## config.mk

```make
export PLATFORM = asap7
export DESIGN_NAME = palindrome_detector
export DESIGN_NICKNAME = d
export VERILOG_FILES = /design/src/rtl/palindrome_pkg.sv /design/src/rtl/palindrome_pair_cmp.sv /design/src/rtl/palindrome_detector.sv
export SDC_FILE = /design/constraint.sdc
export NUM_CORES = 1
export LEC_CHECK = 0
export BUFFER_PORTS_ARGS = -buffer_cell BUFx2_ASAP7_75t_R
export CAP_MARGIN = 5
export CORE_AREA = 1 1 5.1 5.3
export CORNER = BC
export CTS_CLUSTER_DIAMETER = 15
export DETAILED_ROUTE_END_ITERATION = 12
export DIE_AREA = 0 0 6.1 6.3
export HOLD_SLACK_MARGIN = 3.0
export PLACE_DENSITY = 0.65
export SYNTH_ARGS = -nofsm -noshare
export SYNTH_HDL_FRONTEND = slang
export SYNTH_HIERARCHICAL = 1
export SYNTH_MINIMUM_KEEP_SIZE = 0
export SYNTH_SLANG_ARGS = --single-unit
```

## constraint.sdc

```tcl
# times in ps, capacitances in fF
create_clock -name clk -period 411 [get_ports clk]
set_clock_uncertainty 20 [all_clocks]
set_input_delay 82.2 -clock clk [delete_from_list [all_inputs] [get_ports clk]]
set_output_delay 82.2 -clock clk [all_outputs]
set_load 5 [all_outputs]
```

## src/rtl/palindrome_pkg.sv

```systemverilog
// Shared helpers for the palindrome detector: count-width sizing and popcount.
// Pure functions, no state; used at elaboration time and in combinational logic.
// No flow control involved.
package palindrome_pkg;

  // Widest mismatch vector the popcount helper accepts.
  localparam int POP_MAX = 256;

  // Width needed to hold 0..num_sym/2 mismatched pairs, never less than one bit.
  function automatic int count_width(input int num_sym);
    int w;
    w = $clog2(num_sym / 2 + 1);
    return (w < 1) ? 1 : w;
  endfunction

  // Number of set bits; callers zero-extend narrower vectors to POP_MAX.
  function automatic int unsigned popcount(input logic [POP_MAX-1:0] v);
    int unsigned n;
    n = 0;
    for (int i = 0; i < POP_MAX; i++) begin
      if (v[i]) n++;
    end
    return n;
  endfunction

endpackage

```

## src/rtl/palindrome_pair_cmp.sv

```systemverilog
// Compares mirrored symbol pairs of a word and flags every unequal pair.
// Purely combinational, zero latency.
// No flow control; evaluates whatever is on data_i.
module palindrome_pair_cmp #(
  parameter int  DATA_WIDTH = 8,
  parameter int  SYM_WIDTH  = 1,
  localparam int NUM_SYM    = DATA_WIDTH / SYM_WIDTH,
  localparam int NUM_PAIRS  = NUM_SYM / 2,
  // A single-symbol word has no pairs; keep a one-bit vector tied low.
  localparam int PAIR_W     = (NUM_PAIRS < 1) ? 1 : NUM_PAIRS
) (
  input  logic [DATA_WIDTH-1:0] data_i,
  output logic [PAIR_W-1:0]     mismatch_o
);

  // Symbol i against symbol NUM_SYM-1-i, whole symbols, middle symbol skipped.
  always_comb begin
    mismatch_o = '0;
    for (int i = 0; i < NUM_PAIRS; i++) begin
      mismatch_o[i] = (data_i[i*SYM_WIDTH +: SYM_WIDTH] !=
                       data_i[(NUM_SYM-1-i)*SYM_WIDTH +: SYM_WIDTH]);
    end
  end

endmodule

```

## src/rtl/palindrome_detector.sv

```systemverilog
// Reports whether each accepted word is symmetric at symbol granularity, plus mismatch count.
// One-cycle latency: word sampled with in_valid at edge N, result valid after edge N.
// No backpressure; accepts one word per cycle, results hold while in_valid is low.
module palindrome_detector
  import palindrome_pkg::*;
#(
  parameter int  DATA_WIDTH = 8,
  parameter int  SYM_WIDTH  = 1,
  localparam int NUM_SYM    = DATA_WIDTH / SYM_WIDTH,
  localparam int NUM_PAIRS  = NUM_SYM / 2,
  localparam int PAIR_W     = (NUM_PAIRS < 1) ? 1 : NUM_PAIRS,
  localparam int CW         = count_width(NUM_SYM)
) (
  input  logic                  clk,
  input  logic                  rst,
  input  logic                  in_valid,
  input  logic [DATA_WIDTH-1:0] data_in,
  output logic                  out_valid,
  output logic                  is_palindrome,
  output logic [CW-1:0]         mismatch_count
);

  // Reject configurations where the word does not split into whole symbols.
  if (DATA_WIDTH < 1 || SYM_WIDTH < 1 || (DATA_WIDTH % SYM_WIDTH) != 0) begin : g_bad_cfg
    $fatal(1, "palindrome_detector: DATA_WIDTH must be a positive multiple of SYM_WIDTH");
  end
  if (NUM_PAIRS > POP_MAX) begin : g_too_wide
    $fatal(1, "palindrome_detector: too many symbol pairs for popcount helper");
  end

  logic [PAIR_W-1:0] mismatch_vec;
  logic [CW-1:0]     cnt_d;
  logic              pal_d;
  logic              vld_q;
  logic              pal_q;
  logic [CW-1:0]     cnt_q;

  palindrome_pair_cmp #(
    .DATA_WIDTH (DATA_WIDTH),
    .SYM_WIDTH  (SYM_WIDTH)
  ) u_pair_cmp (
    .data_i     (data_in),
    .mismatch_o (mismatch_vec)
  );

  // Count unequal pairs; a word is a palindrome exactly when none differ.
  always_comb begin
    cnt_d = CW'(popcount(POP_MAX'(mismatch_vec)));
    pal_d = (cnt_d == '0);
  end

  // Single result stage; results only load on a valid word so idle data never leaks out.
  always_ff @(posedge clk or posedge rst) begin
    if (rst) begin
      vld_q <= 1'b0;
      pal_q <= 1'b0;
      cnt_q <= '0;
    end else begin
      vld_q <= in_valid;
      if (in_valid) begin
        pal_q <= pal_d;
        cnt_q <= cnt_d;
      end
    end
  end

  assign out_valid      = vld_q;
  assign is_palindrome  = pal_q;
  assign mismatch_count = cnt_q;

endmodule

```

==> impl_metrics.py, run 1 <==
metrics = {
    "logic_synthesis": {
        "ys.flop_type": "DFFASRHQNx1",
        "yosys_warnings": 33,
        "yosysSeqAreaShare_pct": 39.5,
        "synth_top_cell_by_area": "DFFASRHQNx1",
        "synth.avg_cell_area_um2": 0.150,
        "synth_commonest_cells": "INVx1 (7), DFFASRHQNx1 (5), XOR2x1 (5), NOR2x1 (2), XNOR2x1 (2)",
        "synth_area_leaders": "DFFASRHQNx1 (40%), XOR2x1 (18%), XNOR2x1 (7.3%)",
        "synth_cells": 32,
        "yosysMostFrequentCell": "INVx1",
        "yosys.cell_types.count": 16,
        "synth_seq_cells": 5,
        "async_flop_share_pct": 100,
        "synth.cell_area_um2": 4.80,
        "yosys.area.top_type_share_pct": 39.5,
    },
    "floorplanning": {
        "top_level_ports": 16,
        "std_cell_rows": 15,
        "dieWidth_um": 6.10,
        "start_util_pct": 29.2,
        "dieHeight_um": 6.30,
        "dieArea_um2": 38.4,
        "coreArea_um2": 16.4,
    },
    "sta": {
        "relSlewSlack_pct": 87.6,
        "rsz0062_at_grt": "no",
        "fmax_mhz": 4960,
        "period_share_pct": 49.1,
        "tightest_slew_ps": 39.8,
        "setup-tns-final_ps": 0,
        "whs_ps": 18.2,
        "hold_violations": 0,
        "period_needed_ps": 202,
        "slew_violations": 0,
        "setup_viol": 0,
    },
    "hold_path": {
        "hold_path.class": "flop to flop",
    },
    "setup_path": {
        "worst_setup_path_end_kind": "output pin",
        "crit_type": "flop to output pin",
        "path_cells": "INVx1 > BUFx2",
        "cp_slowest_stage_delay_ps": 45,
        "cp-start-kind": "flop",
        "slowest_stage": "DFFASRHQNx1",
        "arrival_ps": 99,
        "path_max_fanout": 2,
        "required_ps": 309,
    },
    "clock_tree": {
        "cts_made_buffers": 3,
        "cts_tree": "done",
        "cts_root_buf": "BUFx2",
        "postCtsSetupRepairBufs": 0,
        "h-tree-depth": 1,
        "hold_buffers": 0,
        "path_clk_slew_ps": 8,
        "cts-resized-gates": 0,
        "cts.sinks": 5,
        "clk_path_buf_depth": 2,
        "insertion_delay_ps": 25,
    },
    "finish": {
        "utilization_pct": 44.1,
        "fin_nets": 67,
        "n_antenna_cell": 0,
        "layout-drive-gt1-share_pct": 40.0,
        "fillers": 97,
        "area_delta_synth_final_pct": 50.8,
        "final_area_um2": 7.23,
    },
    "grt": {
        "grt_max_degree": 7,
        "grtUsageTotal_pct": 2.72,
        "grt_remaining_overflow": 0,
        "grt_pass1_vias": 344,
        "grt_pass1_wl_um": 129,
    },
    "drt": {
        "post_drt_wl_per_cell_um": 0.800,
        "first_iter_violations": 0,
        "first_pass_iters": 1,
        "routed_via_density": 3.71,
        "wl_um": 68,
        "antenna_left": 0,
        "dr_total_vias": 315,
        "drc": 0,
    },
    "status": {
        "status": "completed",
    },
    "placed_design": {
        "dpl.hpwl_um": 67.1,
        "gp_congestion": 0.468,
        "placedInstanceArea_um2": 6.94,
        "io_buffers": 15,
    },
    "power": {
        "p_total_uw": 65.2,
        "vdd_drop_max_mv": 1.50,
        "p_leak_nw": 3.49,
        "power_density_nw_per_um2": 9010,
    },
    "run": {
        "maxCapViolCount": 0,
    },
}
## report_power, final
part           switching (mW)  internal [mW]  leakage (nW)
Sequential            0.00189         0.0175         0.564
Clock                 0.00694         0.0127         0.174
Combinational          0.0140         0.0121          2.75
Total                  0.0228         0.0423          3.49
## cell type report
type / instances / area, um2 / share of cell area (%)
clock buffer: 4 / 0.292 / 4.03
tap: 30 / 0.875 / 12.1
multi-input combinational: 19 / 2.55 / 35.3
inverter: 7 / 0.306 / 4.23
sequential: 5 / 1.90 / 26.2
timing repair buffer: 15 / 1.09 / 15.1
tie: 5 / 0.219 / 3.02
## placed cells by master (no fill, tap or decap), drive strengths merged
cell	synthesis	final
XNOR2	2	2
DFFASRHQN	5	5
XOR2	5	5
INV	7	7
MAJ	1	1
OA21	1	1
OR3	1	1
NOR2	2	2
OAI22	1	1
NOR3	1	1
BUF	0	19
NAND2	1	1
TIEHI	1	5
AND4	1	1
AO21	1	1
OAI21	1	1
OR5	1	1
## sequential cells by signal (all words and copies together) (netlist names)
register        count
mismatch_count      3
is_palindrome       1
out_valid           1
## logic make-up after synthesis
logic type                 Yosys count  share of synthesized area [%]
and+or+nand+nor                      7                           15.5
xor gates and xnor gates             7                           25.5
adders and majority gates            1                           2.74
buffers and inverters                7                           6.38
other                                1                          0.912
DFF                                  5                           39.5
AOI/OAI and AO/OA                    4                           9.42
## worst max-delay path: cells and delay by family (launching register included)
| kind | cells | cell delay [ps] |
|---|---|---|
| buffers and inverters | 2 | 28 |
| flip-flops | 1 | 45 |
## per-layer routing
| layer | vias up | wire (um) | GRT usage [%] |
|---|---|---|---|
| M6 | 0 | 0 | 0 |
| M7 | - | 0 | 0 |
| M1 | 129 | - | - |
| M3 | 18 | 28 | 4.56 |
| M4 | 6 | 14 | 2.64 |
| M5 | 0 | 6 | 2.83 |
| M2 | 162 | 18 | 3.73 |
## worst paths after layout
check / startpoint / end / slack (ps) / cells past startpoint
worst max-delay path: mismatch_count[1] / mismatch_count[1] / 209 / 2
worst min-delay path: mismatch_count[1] / mismatch_count[1] / 18 / 1
worst max register to register: mismatch_count[0] / mismatch_count[0] / 307 / 2
worst min register to register: mismatch_count[1] / mismatch_count[1] / 18 / 1
max in group asynchronous: rst / mismatch_count[1] / 322 / 2
min in group asynchronous: rst / mismatch_count[0] / 39 / 2
## stage by stage
stage               setup slack [ps]  instances
finish                           209         85
global route                     206         85
CTS                              209         85
detailed placement               198         81
global placement                 198         81
floorplan                        215         36
Note: power is estimated with default switching activity, not from simulation.
==> inputs of run 2 (changes only) <==
==> constraint.sdc (replaced) <==
# times in ps, capacitances in fF
create_clock -name clk -period 186 [get_ports clk]
set_clock_uncertainty 20 [all_clocks]
set_input_delay 37.2 -clock clk [delete_from_list [all_inputs] [get_ports clk]]
set_output_delay 37.2 -clock clk [all_outputs]
set_load 5 [all_outputs]
==> run 2 against run 1 <==
  * Largest power group unchanged
  * Global-route usage rose by 0.13 points
  * Sequential share of layout area fell by 0.52 points
  * Final area is 2.0% higher
  * Register-to-register slack got worse by 220 ps
  * Routed wire length is 1.5% higher
  * Sequential power is 120% higher
  * First-iteration DRC count increased by 1
  * Critical path depth stayed put
  * Combinational power grew 120%
  * Cell count increased by 2.4%
  * Critical path type unchanged
==> impl_metrics.py, run 2 (synthesized netlist as in run 1, its figures left out) <==
metrics = {
    "status": {
        "status": "completed",
    },
    "setup_path": {
        "crit_buf_inv": 2,
        "crit_family": "flip-flops",
        "cp_slowest_stage_delay_ps": 45,
        "path_max_fanout": 2,
        "worst_setup_path_end_kind": "output pin",
        "slowest_stage": "DFFASRHQNx1",
        "path_cells": "INVx1 > BUFx2",
        "crit_type": "flop to output pin",
        "arrival_ps": 100,
        "cp-start-kind": "flop",
        "required_ps": 129,
    },
    "floorplanning": {
        "top_level_ports": 16,
        "std_cell_rows": 15,
        "dieArea_um2": 38.4,
        "dieWidth_um": 6.10,
        "dieHeight_um": 6.30,
        "start_util_pct": 29.2,
        "coreArea_um2": 16.4,
    },
    "drt": {
        "wl_m3_um": 28,
        "dr_total_vias": 328,
        "wl_m4_um": 15,
        "routed_via_density": 3.77,
        "drc": 0,
        "antenna_left": 0,
        "post_drt_wl_per_cell_um": 0.793,
        "maxUsedRoutingLayer": "M5",
        "wl_m2_um": 17,
        "wl_um": 69,
        "first_iter_violations": 1,
        "first_pass_iters": 2,
    },
    "finish": {
        "layout_commonest_cell": "BUFx2",
        "multiInputGateArea_um2": 2.55,
        "utilization_pct": 45.0,
        "final_area_um2": 7.38,
        "seq_area_um2": 1.90,
        "fin_nets": 69,
        "fillers": 93,
        "layout-drive-gt1-share_pct": 42.1,
        "final_cell_mix": "BUFx2 (21), INVx1 (7), XOR2x1 (5), DFFASRHQNx1 (5), TIEHIx1 (5)",
        "fin_cells": 87,
        "largest_reg_flops": 3,
        "area_delta_synth_final_pct": 53.8,
        "n_antenna_cell": 0,
    },
    "grt": {
        "grt_pass1_wl_um": 129,
        "grt_remaining_overflow": 0,
        "grt_max_degree": 7,
        "grt_pass1_vias": 347,
        "grtUsageTotal_pct": 2.85,
    },
    "power": {
        "switching_share_pct": 35.4,
        "p_leak_nw": 3.58,
        "internal_power_uw": 94.3,
        "p_sw_uw": 51.6,
        "power_density_nw_per_um2": 19800,
        "comb_power_share_pct": 40.2,
        "pwr-share-clk_pct": 30.5,
        "p_seq_share_pct": 29.3,
        "vdd_drop_max_mv": 2.88,
    },
    "sta": {
        "slew_violations": 0,
        "rsz0062_at_grt": "no",
        "period_share_pct": 84.6,
        "period_needed_ps": 157,
        "hold_violations": 0,
        "fmax_mhz": 6360,
        "relSlewSlack_pct": 87.7,
        "tightest_slew_ps": 39.3,
        "setup_viol": 0,
        "setup-tns-final_ps": 0,
    },
    "hold_path": {
        "hold_path.class": "primary input to asynchronous set/reset pin",
    },
    "run": {
        "maxCapViolCount": 0,
    },
    "placed_design": {
        "dpl.hpwl_um": 65.1,
        "gp_congestion": 0.467,
        "placedInstanceArea_um2": 6.94,
        "io_buffers": 15,
        "dp_cells": 81,
    },
    "clock_tree": {
        "path_clk_slew_ps": 9,
        "cts_root_buf": "BUFx2",
        "clk_path_buf_depth": 2,
        "insertion_delay_ps": 26,
        "h-tree-depth": 1,
        "cts_tree": "done",
        "cts_made_buffers": 3,
        "cts.sinks": 5,
        "cts-resized-gates": 0,
    },
}
run 2: worst paths after layout:
check,depth (start not counted),start,slack (ps),endpoint
hold reg to reg,1,mismatch_count[1],18,mismatch_count[1]
setup / recovery,2,mismatch_count[1],29,mismatch_count[1]
max in group asynchronous,3,rst,130,mismatch_count[2]
hold / removal,3,rst,6,out_valid
min in group clk,2,in_valid,9,out_valid
setup reg to reg,2,mismatch_count[0],82,mismatch_count[0]
run 2: worst min-delay path: stages:
cell	delay, ps
BUFx2	10
BUFx2	12
INVx1	13
run 2: cell type report:
class	instances	share of cell area [%]
multi-input combinational	19	34.6
sequential	5	25.7
timing repair buffer	17	16.8
tap	30	11.9
inverter	7	4.15
clock buffer	4	3.95
tie	5	2.96
run 2: metrics by stage:
stage               power (mW)  setup WS (ps)  hold WS [ps]
global placement         0.101           18.4          17.8
CTS                      0.147           28.1          5.59
floorplan               0.0865           34.6          7.23
global route             0.152           24.4          6.47
finish                   0.146           28.7          5.67
detailed placement       0.102           17.8          18.2
run 2: power by group through the flow:
stage                     Clock, mW  Sequential, mW  Combinational (mW)
after floorplan                   0          0.0428              0.0437
after global placement            0          0.0432              0.0579
after detailed placement          0          0.0434              0.0582
after CTS                    0.0449          0.0429              0.0591
after global routing         0.0476          0.0430              0.0613
final                        0.0445          0.0428              0.0586
run 2: repair_timing:
action | 4_1_cts | 5_1_grt
hold buffers | 2 | 0
setup buffers | 0 | 0
endpoints found under the hold margin | 6 | 0
run 2: layer usage:
layer,vias to the layer above,track usage (%)
M3,23,4.39
M2,164,3.93
M6,0,0
M7,-,0
M1,134,-
M5,0,3.59
M4,7,2.64
==> inputs of run 3 (changes only) <==
==> constraint.sdc (replaced) <==
# times in ps, capacitances in fF
create_clock -name clk -period 150 [get_ports clk]
set_clock_uncertainty 20 [all_clocks]
set_input_delay 30 -clock clk [delete_from_list [all_inputs] [get_ports clk]]
set_output_delay 30 -clock clk [all_outputs]
set_load 5 [all_outputs]
==> run 3 against run 2 <==
  * Flip-flop and latch count did not move
  * Register-to-register slack got worse by 52 ps
  * Final area rose by 13%
  * Non-clock buffer count rose by 9
  * Setup slack got worse by 25 ps
  * Critical path depth did not move
  * Worst hold slack improved by 3.4 ps
  * Clock power rose by 110%
  * Utilization rose by 6.0 points
  * Critical path type unchanged
  * Largest power group is now clock
==> impl_metrics.py, run 3 (synthesized netlist as in run 1, its figures left out) <==
metrics = {
    "status": {
        "status": "completed",
    },
    "setup_path": {
        "worst_setup_path_end_kind": "output pin",
        "crit_family": "flip-flops",
        "reg2reg_slack_ps": 30,
        "crit_type": "flop to output pin",
        "regToRegEndpoint": "mismatch_count[2]",
        "cp-start-kind": "flop",
        "r2r_start": "mismatch_count[2]",
        "path_cells": "INVx1 > BUFx3",
        "path_max_fanout": 2,
        "cp_slowest_stage_delay_ps": 43,
        "required_ps": 100,
        "crit_buf_inv": 2,
        "slowest_stage": "DFFASRHQNx1",
        "arrival_ps": 96,
        "worstRegToRegCells": 4,
    },
    "drt": {
        "routed_via_density": 3.78,
        "drc": 0,
        "dr_total_vias": 363,
        "first_iter_violations": 0,
        "antenna_left": 0,
        "first_pass_iters": 1,
        "post_drt_wl_per_cell_um": 0.823,
        "wl_um": 79,
    },
    "power": {
        "vdd_drop_max_mv": 6.37,
        "p_seq_share_pct": 21.8,
        "p_sw_uw": 70.3,
        "p_leak_nw": 4.63,
        "internal_power_uw": 167,
        "pwr-share-clk_pct": 39.8,
        "switching_share_pct": 29.7,
        "comb_power_share_pct": 38.4,
        "p_total_uw": 237,
        "power_density_nw_per_um2": 28400,
    },
    "clock_tree": {
        "clk_path_buf_depth": 2,
        "cts_tree": "done",
        "path_clk_slew_ps": 10,
        "cts.sinks": 5,
        "cts_made_buffers": 3,
        "insertion_delay_ps": 27,
        "h-tree-depth": 1,
        "cts_root_buf": "BUFx2",
    },
    "sta": {
        "period_needed_ps": 146,
        "fmax_mhz": 6830,
        "slew_violations": 0,
        "rsz0062_at_grt": "no",
        "hold_violations": 0,
        "tightest_slew_ps": 40.4,
        "setup_viol": 0,
        "relSlewSlack_pct": 87.4,
        "period_share_pct": 97.5,
    },
    "finish": {
        "fin_nets": 78,
        "layout_commonest_cell": "BUFx2",
        "final_cell_mix": "BUFx2 (18), BUFx3 (11), INVx1 (7)",
        "multiInputGateArea_um2": 2.55,
        "seq_area_um2": 1.90,
        "fillers": 101,
        "area_delta_synth_final_pct": 74.2,
        "n_antenna_cell": 0,
        "largest_reg_flops": 3,
        "layout-drive-gt1-share_pct": 50.0,
        "final_area_um2": 8.35,
    },
    "placed_design": {
        "dpl.hpwl_um": 68.9,
        "gp_congestion": 0.465,
        "placedInstanceArea_um2": 7.20,
        "io_buffers": 15,
    },
    "floorplanning": {
        "std_cell_rows": 15,
        "coreArea_um2": 16.4,
        "dieHeight_um": 6.30,
        "dieWidth_um": 6.10,
        "dieArea_um2": 38.4,
        "top_level_ports": 16,
        "start_util_pct": 29.2,
    },
    "grt": {
        "m4_usage_pct": 2.64,
        "grt_pass1_vias": 391,
        "grtUsageTotal_pct": 3.03,
        "grtUsagem2_pct": 3.43,
        "m3_usage_pct": 5.04,
        "grt-busiest-layer": "M3",
        "grt_remaining_overflow": 0,
        "grt_pass1_wl_um": 135,
        "grt_max_degree": 6,
    },
    "run": {
        "maxCapViolCount": 0,
    },
    "hold_path": {
        "hold_path.class": "primary input to asynchronous set/reset pin",
    },
}
[run 3: what timing repair did]
| action | CTS | global route |
|---|---|---|
| endpoints found under the hold margin | 6 | 0 |
| hold buffers | 3 | 0 |
| setup buffers | 4 | 1 |
| gates resized for setup | 0 | 3 |
| endpoints found under the setup margin | 4 | 3 |
[run 3: power by group through the flow]
stage | registers, mW | clock network, mW | logic, mW
global placement | 0.0536 | 0 | 0.0757
CTS | 0.0515 | 0.0950 | 0.0886
finish | 0.0517 | 0.0942 | 0.0910
global route | 0.0519 | 0.0970 | 0.0944
detailed placement | 0.0537 | 0 | 0.0762
floorplan | 0.0531 | 0 | 0.0541
[run 3: how the worst max path moves through the flow]
| stage | cells past startpoint | start | to |
|---|---|---|---|
| floorplan | 4 | data_in[5] | mismatch_count[0] |
| global placement | 5 | data_in[0] | mismatch_count[0] |
| global route | 2 | mismatch_count[0] | mismatch_count[0] |
| finish | 2 | mismatch_count[0] | mismatch_count[0] |
| detailed placement | 5 | data_in[0] | mismatch_count[0] |
| CTS | 2 | mismatch_count[0] | mismatch_count[0] |
[run 3: cell type report]
cell class,count,area share (%)
Tie cell,5,2.62
Inverter,7,3.66
Timing Repair Buffer,26,24.6
Multi-Input combinational cell,19,30.5
Sequential cell,5,22.7
Clock buffer,4,5.41
Tap cell,30,10.5
[run 3: tightest hold or removal path, cell delays in order]
cell and delay (ps):
BUFx2 10, BUFx2 12, BUFx2 12, INVx1 13
[run 3: per-stage QoR]
| step | cells | TNS, ps | worst slack [ps] | hold WS, ps | util [%] |
|---|---|---|---|---|---|
| finish | 96 | 0 | 3.68 | 9.08 | 50.9 |
| global route | 96 | 0 | 0.761 | 9.59 | 50.9 |
| CTS | 95 | 0 | 1.90 | 8.24 | 50.1 |
| detailed placement | 84 | -18.5 | -10.6 | 18.3 | 43.9 |
| global placement | 84 | -15.9 | -9.56 | 17.6 | 43.9 |
| floorplan | 36 | 0 | 5.80 | 0.0282 | - |
[run 3: routing by layer]
layer  up-vias  wire length, um
M1         151                -
M2         182               20
M3          20               35
M4          10               15
M5           0                7
M6           0                0
M7           -                0
